--- src/rtl/game_controller.sv ---
// game_controller: round sequencer for the binary counting game.
// Draws a pseudo-random 8-bit target and converts it to BCD by repeated
// subtraction. It fires digit_selector to show the digits, then scores the
// player's binary answer. A game is ROUNDS rounds long.
// Ports:
//   clk, rst                  - clock, asynchronous active-high reset
//   start_btn, submit_btn     - debounced buttons (rising edges act)
//   answer[7:0]               - player's binary answer
//   sel_state[1:0]            - digit_selector state (0 hund, 1 tens, 2 ones, 3 blank)
//   sel_trigger               - one-cycle pulse starting digit_selector
//   digit_bcd[3:0]            - digit selected by sel_state, 4'hF when blank (combinational)
//   result_ok, result_fail    - verdict, held for RESULT_TIME cycles
//   score[3:0], round[3:0]    - correct answers / completed rounds this game
//   game_over                 - high once all rounds are played
module game_controller #(
  parameter int unsigned ROUNDS      = 5,
  parameter int unsigned INPUT_TIME  = 10000,
  parameter int unsigned RESULT_TIME = 1000
) (
  input  logic       clk,
  input  logic       rst,
  input  logic       start_btn,
  input  logic       submit_btn,
  input  logic [7:0] answer,
  input  logic [1:0] sel_state,
  output logic       sel_trigger,
  output logic [3:0] digit_bcd,
  output logic       result_ok,
  output logic       result_fail,
  output logic [3:0] score,
  output logic [3:0] round,
  output logic       game_over
);

  // One shared timer covers both the answer window and the verdict hold.
  localparam int unsigned TMAX = (INPUT_TIME > RESULT_TIME) ? INPUT_TIME : RESULT_TIME;
  localparam int unsigned TW   = (TMAX > 2) ? $clog2(TMAX) : 1;

  typedef enum logic [2:0] {
    S_IDLE,
    S_CONVERT,
    S_SHOW,
    S_INPUT,
    S_RESULT,
    S_GAMEOVER
  } state_e;

  state_e          state_q, state_d;
  logic [7:0]      lfsr_q, lfsr_d;
  logic            start_prev_q, start_prev_d;
  logic            submit_prev_q, submit_prev_d;
  logic [7:0]      target_q, target_d;
  logic [7:0]      rem_q, rem_d;
  logic [3:0]      hund_q, hund_d;
  logic [3:0]      tens_q, tens_d;
  logic [3:0]      ones_q, ones_d;
  logic            seen2_q, seen2_d;
  logic [TW-1:0]   timer_q, timer_d;
  logic            sel_trigger_q, sel_trigger_d;
  logic            result_ok_q, result_ok_d;
  logic            result_fail_q, result_fail_d;
  logic [3:0]      score_q, score_d;
  logic [3:0]      round_q, round_d;
  logic            game_over_q, game_over_d;

  logic            start_edge;
  logic            submit_edge;
  logic            new_round;

  assign start_edge  = start_btn & ~start_prev_q;
  assign submit_edge = submit_btn & ~submit_prev_q;

  // Next-state and datapath logic
  always_comb begin
    state_d       = state_q;
    lfsr_d        = {lfsr_q[6:0], lfsr_q[7] ^ lfsr_q[5] ^ lfsr_q[4] ^ lfsr_q[3]};
    start_prev_d  = start_btn;
    submit_prev_d = submit_btn;
    target_d      = target_q;
    rem_d         = rem_q;
    hund_d        = hund_q;
    tens_d        = tens_q;
    ones_d        = ones_q;
    seen2_d       = seen2_q;
    timer_d       = timer_q;
    sel_trigger_d = 1'b0;
    result_ok_d   = result_ok_q;
    result_fail_d = result_fail_q;
    score_d       = score_q;
    round_d       = round_q;
    game_over_d   = game_over_q;
    new_round     = 1'b0;

    unique case (state_q)
      S_IDLE, S_GAMEOVER: begin
        if (start_edge) begin
          score_d     = 4'd0;
          round_d     = 4'd0;
          game_over_d = 1'b0;
          new_round   = 1'b1;
        end
      end

      // One subtraction step per cycle; the remainder below 10 is the ones digit
      S_CONVERT: begin
        if (rem_q >= 8'd100) begin
          rem_d  = rem_q - 8'd100;
          hund_d = hund_q + 4'd1;
        end else if (rem_q >= 8'd10) begin
          rem_d  = rem_q - 8'd10;
          tens_d = tens_q + 4'd1;
        end else begin
          ones_d        = rem_q[3:0];
          state_d       = S_SHOW;
          sel_trigger_d = 1'b1;
          seen2_d       = 1'b0;
        end
      end

      // Wait until the selector has shown the ones digit and gone blank
      S_SHOW: begin
        if (sel_state == 2'd2) begin
          seen2_d = 1'b1;
        end
        if (seen2_q && (sel_state == 2'd3)) begin
          state_d = S_INPUT;
          timer_d = '0;
        end
      end

      // A submit in the timeout cycle takes priority over the timeout
      S_INPUT: begin
        if (submit_edge) begin
          if (answer == target_q) begin
            result_ok_d = 1'b1;
            score_d     = (score_q == 4'd15) ? score_q : score_q + 4'd1;
          end else begin
            result_fail_d = 1'b1;
          end
          round_d = round_q + 4'd1;
          timer_d = '0;
          state_d = S_RESULT;
        end else if (timer_q == TW'(INPUT_TIME - 1)) begin
          result_fail_d = 1'b1;
          round_d       = round_q + 4'd1;
          timer_d       = '0;
          state_d       = S_RESULT;
        end else begin
          timer_d = timer_q + TW'(1);
        end
      end

      S_RESULT: begin
        if (timer_q == TW'(RESULT_TIME - 1)) begin
          result_ok_d   = 1'b0;
          result_fail_d = 1'b0;
          timer_d       = '0;
          if (round_q == 4'(ROUNDS)) begin
            state_d     = S_GAMEOVER;
            game_over_d = 1'b1;
          end else begin
            new_round = 1'b1;
          end
        end else begin
          timer_d = timer_q + TW'(1);
        end
      end

      default: state_d = S_IDLE;
    endcase

    // Draw a fresh target and restart the BCD conversion
    if (new_round) begin
      target_d = lfsr_q;
      rem_d    = lfsr_q;
      hund_d   = 4'd0;
      tens_d   = 4'd0;
      ones_d   = 4'd0;
      state_d  = S_CONVERT;
    end
  end

  // State and output registers
  always_ff @(posedge clk or posedge rst) begin
    if (rst) begin
      state_q       <= S_IDLE;
      lfsr_q        <= 8'h01;
      start_prev_q  <= 1'b1;
      submit_prev_q <= 1'b1;
      target_q      <= 8'd0;
      rem_q         <= 8'd0;
      hund_q        <= 4'd0;
      tens_q        <= 4'd0;
      ones_q        <= 4'd0;
      seen2_q       <= 1'b0;
      timer_q       <= '0;
      sel_trigger_q <= 1'b0;
      result_ok_q   <= 1'b0;
      result_fail_q <= 1'b0;
      score_q       <= 4'd0;
      round_q       <= 4'd0;
      game_over_q   <= 1'b0;
    end else begin
      state_q       <= state_d;
      lfsr_q        <= lfsr_d;
      start_prev_q  <= start_prev_d;
      submit_prev_q <= submit_prev_d;
      target_q      <= target_d;
      rem_q         <= rem_d;
      hund_q        <= hund_d;
      tens_q        <= tens_d;
      ones_q        <= ones_d;
      seen2_q       <= seen2_d;
      timer_q       <= timer_d;
      sel_trigger_q <= sel_trigger_d;
      result_ok_q   <= result_ok_d;
      result_fail_q <= result_fail_d;
      score_q       <= score_d;
      round_q       <= round_d;
      game_over_q   <= game_over_d;
    end
  end

  // Digit mux for the 7-segment decoder
  always_comb begin
    digit_bcd = 4'hF;
    unique case (sel_state)
      2'd0:    digit_bcd = hund_q;
      2'd1:    digit_bcd = tens_q;
      2'd2:    digit_bcd = ones_q;
      default: digit_bcd = 4'hF;
    endcase
  end

  assign sel_trigger = sel_trigger_q;
  assign result_ok   = result_ok_q;
  assign result_fail = result_fail_q;
  assign score       = score_q;
  assign round       = round_q;
  assign game_over   = game_over_q;

endmodule
--- config.mk ---
export PLATFORM = ihp-sg13g2
export DESIGN_NAME = game_controller
export DESIGN_NICKNAME = d
export VERILOG_FILES = /design/src/rtl/game_controller.sv
export SDC_FILE = /design/constraint.sdc
export NUM_CORES = 1
export LEC_CHECK = 0
export BUFFER_PORTS_ARGS = -buffer_cell sg13g2_buf_2
export CAP_MARGIN = 20
export CORE_MARGIN = 20
export CORE_UTILIZATION = 24
export DETAILED_ROUTE_END_ITERATION = 16
export GPL_ROUTABILITY_DRIVEN = 1
export PLACE_DENSITY = 0.41
export RECOVER_POWER = 50
export SYNTH_ARGS = -nofsm -noshare
export SYNTH_HDL_FRONTEND = slang
export SYNTH_SLANG_ARGS = --single-unit
--- constraint.sdc ---
create_clock -name clk -period 1.98 [get_ports clk]
set_input_delay 0.297 -clock clk [delete_from_list [all_inputs] [get_ports clk]]
set_output_delay 0.297 -clock clk [all_outputs]
set_load 0.1 [all_outputs]
==> reports/qor.csv, run 1 <==
stage,metric,value,unit
route,wl,12530,um
global_routing,use_metal4,0.001055,
place,gp_congestion,0.4629,
layout,areaGrowthSynthToFinish,15.76,%
sta,clock_skew,9.945,ps
hold_path,min_path_type,in -> reg,
global_routing,metal2_usage,0.1015,
global_routing,busiest_layer,Metal2,
route,dr_wl_metal4,276,um
synth,synth_top_area_frac,0.5015,
synth,yosysWarnings,1,
sta,fin_setup_tns,0,ps
layout,fin_cells,451,
layout,diodes,0,
global_routing,grt_use_total,0.04238,
hold_path,holdPathStages,2,
run,maxCapViolCount,0,
floorplanning,taps,0,
floorplanning,die_area,42590,sq um
clocking,clk_pin_slew_worst_paths,30,ps
setup_path,worstSetupEndpointType,register,
sta,holdWs,125.1,ps
clocking,cts_hold_buf,0,
sta,finalMaxSlewViolations,0,
global_routing,grt_overflow,0,
global_routing,grt_pass1_vias,3025,
setup_path,r2r_setup_slack,260,ps
synth,yosysSeqAreaShare,0.5015,
layout,final_core_util,0.2849,
setup_path,reg2reg_from,timer_q[5]$_DFFE_PP0P_,
setup_path,setup.worst_path.class,reg -> reg,
setup_path,r2r_cells,7,
power_and_ir_drop,irDropWorstVdd,0.009544,V
global_routing,grt_max_degree,17,
route,drc_errors,0,
synth,syn_area,6643,sq um
setup_path,worstPathArrival,1890,ps
synth,synth_cell_types,34,
floorplanning,fp-row-count,43,
global_routing,antenna_found_initial,0,
sta,setup_violations,0,
run_status,status,finished with violations,
clocking,cts_sinks,68,
floorplanning,die_h,206.4,um
sta,fin_ws,264.2,ps
power_and_ir_drop,leakagePower,1241,nW
clocking,cts_setup_buffers,0,
floorplanning,coreArea,26990,sq um
synth,yosysMostFrequentCell,dfrbpq_1,
sta,rsz0062_at_grt,no,
sta,period_share,0.8666,
hold_path,hp-start,submit_btn,
place,io_buffers,29,
synth,synth_top_flop_cell,dfrbpq_1,
sta,drv_fanout,1,
layout,fin_area,7689,sq um
place,place_area,6884,sq um
synth,syn_nets,393,
route,metal3WireLength,5776,um
route,drtIter0Drc,150,
sta,clock.fmax,0.5828,GHz
sta,hold_violations,0,
route,viasPerCell,6.322,
hold_path,hold_end,submit_prev_q$_DFF_PP1_,
global_routing,metal3_usage,0.07045,
synth,synth.largest_area_cell,dfrbpq_1,
route,ant_nets,0,
clocking,cts.repair.resized,0,
clocking,cts_buffer_depth,2,
floorplanning,io_pins,30,
clocking,h-tree-depth,4,
floorplanning,die_w,206.4,um
sta,worstMarginPinSlew,331.6,ps
setup_path,cp-start-kind,register,
setup_path,r2r-end,ones_q[1]$_DFFE_PP0P_,
setup_path,required,2150,ps
layout,nNetsFinal,455,
global_routing,grt_pass1_wl,20120,um
sta,max_slew_margin,0.8678,
route,wl_metal2,6478,um
sta,period_minus_slack,1716,ps
setup_path,path_max_fanout,8,
power_and_ir_drop,power_density,706.6,nW/um^2
route,vias,2851,
synth,postSynthCellCount,379,
floorplanning,initial_core_util,0.2461,
synth,synth_area_leaders,"dfrbpq_1, xnor2_1, mux2_1",
synth,synthTopCellsByCount,"dfrbpq_1, o21ai_1, nor2_1, a21oi_1, xnor2_1",
clocking,clk_latency,300,ps
layout,drive_gt1_frac,0.1153,
synth,avgSynthCellArea,17.53,sq um
power_and_ir_drop,total_power,5.433,mW
place,dp_hpwl,9706,um
place,place_ws,259.5,ps
clocking,cts_tree,built,
clocking,numCtsBuffers,17,
place,place_inst,422,
run_status,violations,max-fanout violations,
synth,ys_ff_latch,68,
route,route.detailed.wl_per_inst,27.78,um
route,drtPass1Iterations,4,
clocking,cts-root-buf,buf_8,
-- power by group --
part           internal (mW)  total [mW]  switching (mW)
sequential              2.33        2.53           0.203
combinational          0.508        1.17           0.664
clock                   1.23        1.73           0.502
-- per-layer routing --
| metal | vias to the layer above | share of wire |
|---|---|---|
| Metal1 | 1510 | - |
| Metal2 | 1306 | 0.52 |
| Metal3 | 35 | 0.46 |
| Metal4 | 0 | 0.022 |
| Metal5 | - | 0 |
-- state kept, by name (all words and copies together) (netlist names) --
register       flops
rem_q              8
round              4
ones_q             4
target_q           8
timer_q           14
sel_trigger        1
tens_q             4
result_ok          1
submit_prev_q      1
score              4
hund_q             4
start_prev_q       1
result_fail        1
seen2_q            1
game_over          1
state_q            3
lfsr_q             8
-- worst max path at each step --
| stage | cells after the start | end | from | slack [ps] |
|---|---|---|---|---|
| after floorplan | 1 | game_over$_DFFE_PP0P_ | rst | 290 |
| after global placement | 7 | ones_q[1]$_DFFE_PP0P_ | timer_q[5]$_DFFE_PP0P_ | 320 |
| after detailed placement | 7 | ones_q[1]$_DFFE_PP0P_ | timer_q[5]$_DFFE_PP0P_ | 260 |
| after CTS | 7 | ones_q[1]$_DFFE_PP0P_ | timer_q[5]$_DFFE_PP0P_ | 250 |
| after global routing | 7 | ones_q[1]$_DFFE_PP0P_ | timer_q[5]$_DFFE_PP0P_ | 90 |
| final | 7 | ones_q[1]$_DFFE_PP0P_ | timer_q[5]$_DFFE_PP0P_ | 260 |
-- layout make-up --
type / count / area, sq um
Fill cell: 1833 / 19310
Multi-Input combinational cell: 272 / 2939
Inverter: 22 / 119.8
Clock buffer: 17 / 749.3
Sequential cell: 68 / 3331
Clock inverter: 12 / 65.32
Timing Repair Buffer: 60 / 484.4
-- cell usage in the layout, fill, tap and decap left out, drive strengths merged --
cell    count
a21o        5
a21oi      26
a221oi      2
a22oi       8
and2       15
and3        5
and4        5
buf        77
dfrbpq     68
inv        34
mux2       17
nand2      16
nand2b     13
nand3      10
nand3b      3
nand4      14
nor2       28
nor2b      12
nor3       11
nor4       10
o21ai      30
or2         3
or3         6
or4         2
xnor2      24
xor2        7
-- logic make-up (layout without fill, tap and decap cells) --
group / Yosys count / after routing / share of synthesized area
xor+xnor: 31 / 31 / 0.06774
compound gates: 71 / 71 / 0.1043
buf+inv: 39 / 111 / 0.05600
simple gates: 153 / 153 / 0.2240
flops: 68 / 68 / 0.5015
mux: 17 / 17 / 0.04644
-- critical path: stages (launching register included) --
cell	delay, ps
dfrbpq_1	230
and3_1	220
nor2b_2	160
nand4_1	320
nand2_2	180
buf_1	240
buf_1	160
o21ai_1	70
Power figures use the tool's default switching activity.
==> run 2: changes to the inputs <==
clock period = 2.15 ns   (was 1.98 ns; I/O delays follow)
==> run 2 against run 1 <==
The flow still finishes with violations (max-fanout violations). Clock skew fell by 1.5 ps. Register-to-register slack improved by 160 ps. Global-route usage barely moved. Sequential share of layout area rose by 0.082 points. Die area did not move. Final area fell by 0.19%. Non-clock buffer count fell by 2. Via count fell by 0.88%. Critical path type unchanged. Largest cell class unchanged. Largest power group unchanged.
==> reports/qor.csv, run 2 (same netlist as run 1, synthesis figures left out) <==
stage,metric,value,unit,change
run_status,status,finished with violations,,
run_status,violations,max-fanout violations,,
setup_path,worstSetupEndpointType,register,,
setup_path,setup.worst_path.class,reg -> reg,,
global_routing,grt_use_total,0.04194,,-0.0004381
setup_path,required,2320,ps,+170 ps
global_routing,grt_max_degree,17,,unchanged
setup_path,worstPathArrival,1900,ps,about the same
layout,mostFrequentLayoutCells,"dfrbpq_1, inv_1, buf_1",,
clocking,numCtsBuffers,17,,unchanged
layout,nNetsFinal,453,,-0.44%
clocking,cts-root-buf,buf_8,,
floorplanning,fp-row-count,43,,unchanged
clocking,cts_setup_buffers,0,,unchanged
clocking,cts_sinks,68,,unchanged
floorplanning,die_w,206.4,um,unchanged
sta,drv_fanout,1,,unchanged
sta,worstMarginPinSlew,334.9,ps,+3.292 ps
clocking,cts.repair.resized,0,,unchanged
place,dp_hpwl,9488,um,-2.2%
layout,areaGrowthSynthToFinish,15.54,%,
route,vias,2826,,-0.88%
layout,multi_input_area,2939,sq um,unchanged
sta,holdWs,148.7,ps,+23.59 ps
sta,max_slew_margin,0.8664,,-0.001313
layout,regMostFlops,timer_q,,
clocking,cts_hold_buf,0,,unchanged
route,metal3WireLength,5716,um,-1.0%
layout,fin_cells,449,,-0.44%
sta,period_minus_slack,1729,ps,+13.19 ps
route,drtPass1Iterations,4,,unchanged
hold_path,min_path_type,in -> reg,,
setup_path,cp-start-kind,register,,
sta,rsz0062_at_grt,no,,
clocking,clk_latency,300,ps,about the same
layout,diodes,0,,unchanged
global_routing,grt_pass1_wl,20050,um,-0.36%
floorplanning,coreArea,26990,sq um,unchanged
route,ant_nets,0,,unchanged
layout,fin_area,7675,sq um,-0.19%
route,wl_metal2,6645,um,+2.6%
route,viasPerCell,6.294,,-0.44%
place,place_inst,420,,-0.47%
clocking,clk_pin_slew_worst_paths,30,ps,about the same
sta,hold_violations,0,,unchanged
sta,fin_ws,421.0,ps,+156.8 ps
sta,period_share,0.8042,,-0.06239
clocking,cts_buffer_depth,2,,unchanged
place,place_area,6864,sq um,-0.29%
route,dr_wl_metal4,58,um,-79%
route,route.detailed.wl_per_inst,27.66,um,-0.44%
power_and_ir_drop,power_density,651.2,nW/um^2,-7.8%
route,drc_errors,0,,unchanged
place,io_buffers,29,,unchanged
floorplanning,taps,0,,unchanged
sta,clock_skew,8.436,ps,-1.510 ps
place,place_ws,401.2,ps,+141.7 ps
sta,fin_setup_tns,0,ps,unchanged
sta,clock.fmax,0.5784,GHz,-0.76%
run,maxCapViolCount,0,,unchanged
global_routing,grt_pass1_vias,3072,,+1.6%
route,drtIter0Drc,78,,-48%
place,gp_congestion,0.4601,,-0.60%
route,wl,12420,um,-0.89%
sta,finalMaxSlewViolations,0,,unchanged
global_routing,grt_overflow,0,,unchanged
clocking,cts_tree,built,,
layout,nFillCells,1837,,+0.22%
setup_path,path_max_fanout,7,,-1
floorplanning,die_area,42590,sq um,unchanged
layout,largest_reg_flops,14,,unchanged
power_and_ir_drop,irDropWorstVdd,0.008108,V,-15%
sta,setup_violations,0,,unchanged
layout,drive_gt1_frac,0.1158,,+0.0005136
layout,final_common_cell,dfrbpq_1,,
floorplanning,io_pins,30,,unchanged
power_and_ir_drop,leakagePower,1243,nW,+0.14%
layout,regArea,3331,sq um,unchanged
floorplanning,die_h,206.4,um,unchanged
clocking,h-tree-depth,4,,unchanged
floorplanning,initial_core_util,0.2461,,unchanged
global_routing,antenna_found_initial,0,,unchanged
[run 2: changes by cell type in the layout (fill, tap and decap cells not counted), sizes merged]
| cell | delta |
|---|---|
| buf | -2 |
[run 2: path summary, 6_finish.rpt]
| kind | startpoint | end | slack (ps) | depth (start not counted) |
|---|---|---|---|---|
| max | timer_q[5]$_DFFE_PP0P_ | ones_q[1]$_DFFE_PP0P_ | 420 | 7 |
| min in group asynchronous | rst | rem_q[0]$_DFFE_PP0P_ | 350 | 2 |
| min reg2reg | lfsr_q[6]$_DFF_PP0_ | lfsr_q[7]$_DFF_PP0_ | 230 | 0 |
| max in group asynchronous | rst | timer_q[1]$_DFFE_PP0P_ | 1250 | 4 |
| max reg2reg | timer_q[5]$_DFFE_PP0P_ | ones_q[1]$_DFFE_PP0P_ | 420 | 7 |
| min | submit_btn | submit_prev_q$_DFF_PP1_ | 150 | 2 |
[run 2: layer usage]
metal,track usage,part of all wire,vias up
Metal4,0,0.0047,0
Metal2,0.1012,0.54,1302
Metal3,0.06996,0.46,20
Metal5,0,0,-
Metal1,-,-,1504
[run 2: through the flow]
| step | util | total power, mW |
|---|---|---|
| 2_1_floorplan | - | 3.220 |
| 3_3_place_gp | 0.2543 | 3.425 |
| 3_5_place_dp | 0.2543 | 3.420 |
| 4_1_cts | 0.2844 | 5.050 |
| 5_1_grt | 0.2843 | 5.245 |
| 6_report | 0.2843 | 4.998 |
[run 2: power by group]
part,internal [mW],switching (mW)
registers,2.15,0.186
logic,0.466,0.600
clock network,1.13,0.471
[run 2: cell type report]
type | instances | share of cell area
Inverter | 22 | 0.01560
Multi-Input combinational cell | 272 | 0.3830
Sequential cell | 68 | 0.4340
Clock buffer | 17 | 0.09764
Timing Repair Buffer | 58 | 0.06123
Clock inverter | 12 | 0.008511
[run 2: worst max-delay path, cell delays in order, from the launching register on]
cell,delay (ps)
dfrbpq_1,230
and3_1,220
nor2b_2,160
nand4_1,320
nand2_2,210
buf_1,220
buf_1,160
o21ai_1,80
==> run 3: changes to the inputs <==
ABC_AREA = 1   (was not set)
clock period = 1.7 ns   (was 2.15 ns; I/O delays follow)
==> run 3 against run 2 <==
The flow still finishes with violations (max-fanout violations). Synthesized cell count is 23% higher. Non-clock buffer count shrank 4. Utilization up 0.72 points. Sequential cell count unchanged. Worst hold slack got worse by 78 ps. Sequential share of layout area decreased by 0.94 points.
==> reports/qor.csv, run 3 <==
stage,metric,value,unit,change
route,drtIter0Drc,91,,+17%
layout,fin_area,7845,sq um,+2.2%
route,vias,3154,,+12%
layout,drive_gt1_frac,0.1316,,+0.01581
clocking,h-tree-depth,4,,unchanged
run_status,status,finished with violations,,
place,gp_congestion,0.4580,,-0.46%
clocking,cts_sinks,68,,unchanged
synth,synth_area_leaders,"dfrbpq_1, nand2_1, nor2_1",,
route,viasPerCell,5.766,,-8.4%
place,dp_hpwl,10040,um,+5.8%
clocking,clk_pin_slew_worst_paths,30,ps,about the same
floorplanning,die_w,206.1,um,-0.12%
sta,drv_fanout,1,,unchanged
synth,yosysSeqAreaShare,0.5030,,+0.001491
synth,synth_cell_types,28,,-18%
synth,yosysMostFrequentCell,nand2_1,,
route,metal3WireLength,5480,um,-4.1%
setup_path,worstSetupEndpointType,register,,
sta,setup_violations,0,,unchanged
sta,finalMaxSlewViolations,0,,unchanged
global_routing,antenna_found_initial,0,,unchanged
setup_path,crit_top_cell,nand2_2,,
layout,areaGrowthSynthToFinish,18.47,%,
synth,synthTopCellsByCount,"nand2_1, dfrbpq_1, inv_1, nor2_1, nand3_1",,
route,drc_errors,0,,unchanged
clocking,cts-root-buf,buf_8,,
layout,regMostFlops,timer_q,,
global_routing,grt_pass1_wl,20760,um,+3.5%
synth,syn_nets,481,,+22%
setup_path,cp-endpoint,tens_q[0]$_DFFE_PP0P_,,
clocking,cts_hold_buf,0,,unchanged
synth,postSynthCellCount,467,,+23%
sta,rsz0062_at_grt,no,,
global_routing,grt_use_total,0.04356,,+0.001620
setup_path,worstSetupStartpoint,state_q[2]$_DFFE_PP0P_,,
sta,clock.fmax,0.6647,GHz,+15%
sta,holdWs,71.03,ps,-77.69 ps
synth,synth.largest_area_cell,dfrbpq_1,,
layout,mostFrequentLayoutCells,"nand2_1, inv_1, dfrbpq_1",,
setup_path,slowest_stage,nand3_1,,
route,wl_metal2,7350,um,+11%
sta,clock_skew,14.27,ps,+5.837 ps
sta,hold_violations,0,,unchanged
floorplanning,taps,0,,unchanged
power_and_ir_drop,leakagePower,1224,nW,-1.5%
clocking,clk_latency,300,ps,about the same
layout,fin_cells,547,,+22%
place,place_inst,518,,+23%
floorplanning,io_pins,30,,unchanged
global_routing,grt_pass1_vias,3279,,+6.7%
power_and_ir_drop,power_density,842.1,nW/um^2,+29%
route,dr_wl_metal4,92,um,+59%
layout,diodes,0,,unchanged
floorplanning,fp-row-count,43,,unchanged
synth,syn_area,6623,sq um,-0.30%
floorplanning,die_h,206.1,um,-0.12%
setup_path,required,1880,ps,-440 ps
place,place_area,7042,sq um,+2.6%
clocking,cts_setup_buffers,0,,unchanged
route,wl,12920,um,+4.0%
power_and_ir_drop,irDropWorstVdd,0.01362,V,+68%
sta,worstMarginPinSlew,293.5,ps,-41.37 ps
hold_path,min_path_type,in -> reg,,
power_and_ir_drop,total_power,6.606,mW,+32%
route,route.detailed.wl_per_inst,23.63,um,-15%
floorplanning,initial_core_util,0.2460,,about the same
layout,multi_input_area,2890,sq um,-1.7%
layout,regArea,3331,sq um,unchanged
layout,final_core_util,0.2915,,+0.007161
global_routing,grt_overflow,0,,unchanged
setup_path,critical-path-max-stage-delay,290,ps,-30 ps
run_status,violations,max-fanout violations,,
sta,period_minus_slack,1504,ps,-224.6 ps
synth,yosysWarnings,1,,unchanged
sta,fin_ws,195.6,ps,-225.4 ps
clocking,numCtsBuffers,17,,unchanged
setup_path,setup.worst_path.class,reg -> reg,,
place,io_buffers,29,,unchanged
setup_path,cp_cell_sequence,inv_4 > nor2_2 > nand2_2 > nor2_2 > nand2_2 > nand3_1 > nand3_1 > nand2_2 > nand2_1 > nand2_1,,
synth,synth_top_area_frac,0.5030,,+0.001491
run,maxCapViolCount,0,,unchanged
route,ant_nets,0,,unchanged
layout,largest_reg_flops,14,,unchanged
sta,period_share,0.8850,,+0.08076
setup_path,r2r_cells,10,,+3
layout,nNetsFinal,551,,+22%
layout,final_common_cell,nand2_1,,
clocking,cts_tree,built,,
setup_path,r2r_setup_slack,200,ps,-230 ps
sta,fin_setup_tns,0,ps,unchanged
synth,ys_ff_latch,68,,unchanged
clocking,cts.repair.resized,0,,unchanged
setup_path,worstPathArrival,1690,ps,-210 ps
clocking,cts_buffer_depth,2,,unchanged
route,drtPass1Iterations,4,,unchanged
place,place_ws,214.2,ps,-187.0 ps
sta,max_slew_margin,0.8829,,+0.01650
setup_path,cp-start-kind,register,,
setup_path,r2r-end,tens_q[0]$_DFFE_PP0P_,,
synth,avgSynthCellArea,14.18,sq um,-19%
floorplanning,coreArea,26920,sq um,-0.29%
floorplanning,die_area,42480,sq um,-0.24%
global_routing,grt_max_degree,17,,unchanged
layout,nFillCells,1845,,+0.44%
synth,synth_top_flop_cell,dfrbpq_1,,
setup_path,path_max_fanout,7,,unchanged
setup_path,reg2reg_from,state_q[2]$_DFFE_PP0P_,,
run 3: final cells by class:
cell class / instances / share of cell area
clock buffers: 17 / 0.09551
clock inverters: 12 / 0.008326
inverters: 65 / 0.04695
multi-input cells: 331 / 0.3684
flip-flops and latches: 68 / 0.4246
repair buffers: 54 / 0.05620
run 3: worst min-delay path by stage:
stage	cells past startpoint	slack, ps	end	start
after floorplan	0	190	lfsr_q[2]$_DFF_PP0_	lfsr_q[1]$_DFF_PP0_
after global placement	0	200	lfsr_q[3]$_DFF_PP0_	lfsr_q[2]$_DFF_PP0_
after detailed placement	0	200	lfsr_q[2]$_DFF_PP0_	lfsr_q[1]$_DFF_PP0_
after CTS	2	60	submit_prev_q$_DFF_PP1_	submit_btn
after global routing	2	20	submit_prev_q$_DFF_PP1_	submit_btn
final	2	70	submit_prev_q$_DFF_PP1_	submit_btn
run 3: where the power goes:
group | internal, mW | switching, mW
Sequential | 2.72 | 0.215
Combinational | 0.521 | 1.12
Clock | 1.43 | 0.603
run 3: logic make-up after synthesis:
logic type                count (synthesis)  share of synthesized area
and+or+nand+nor                         257                     0.3186
DFF                                      68                     0.5030
buffers and inverters                    68                    0.06055
AOI/OAI and AO/OA                        63                    0.09369
xor gates and xnor gates                 11                    0.02411
run 3: per-layer routing:
metal | up-vias | GRT usage | part of all wire
Metal5 | - | 0 | 0
Metal3 | 36 | 0.06644 | 0.42
Metal1 | 1707 | - | -
Metal4 | 0 | 0 | 0.0071
Metal2 | 1411 | 0.1131 | 0.57
run 3: critical path: cells and delay by family, from the launching register on:
family	cells	cell delay, ps
AND/OR/NAND/NOR	9	1080
flip-flops	1	240
buffers and inverters	1	50
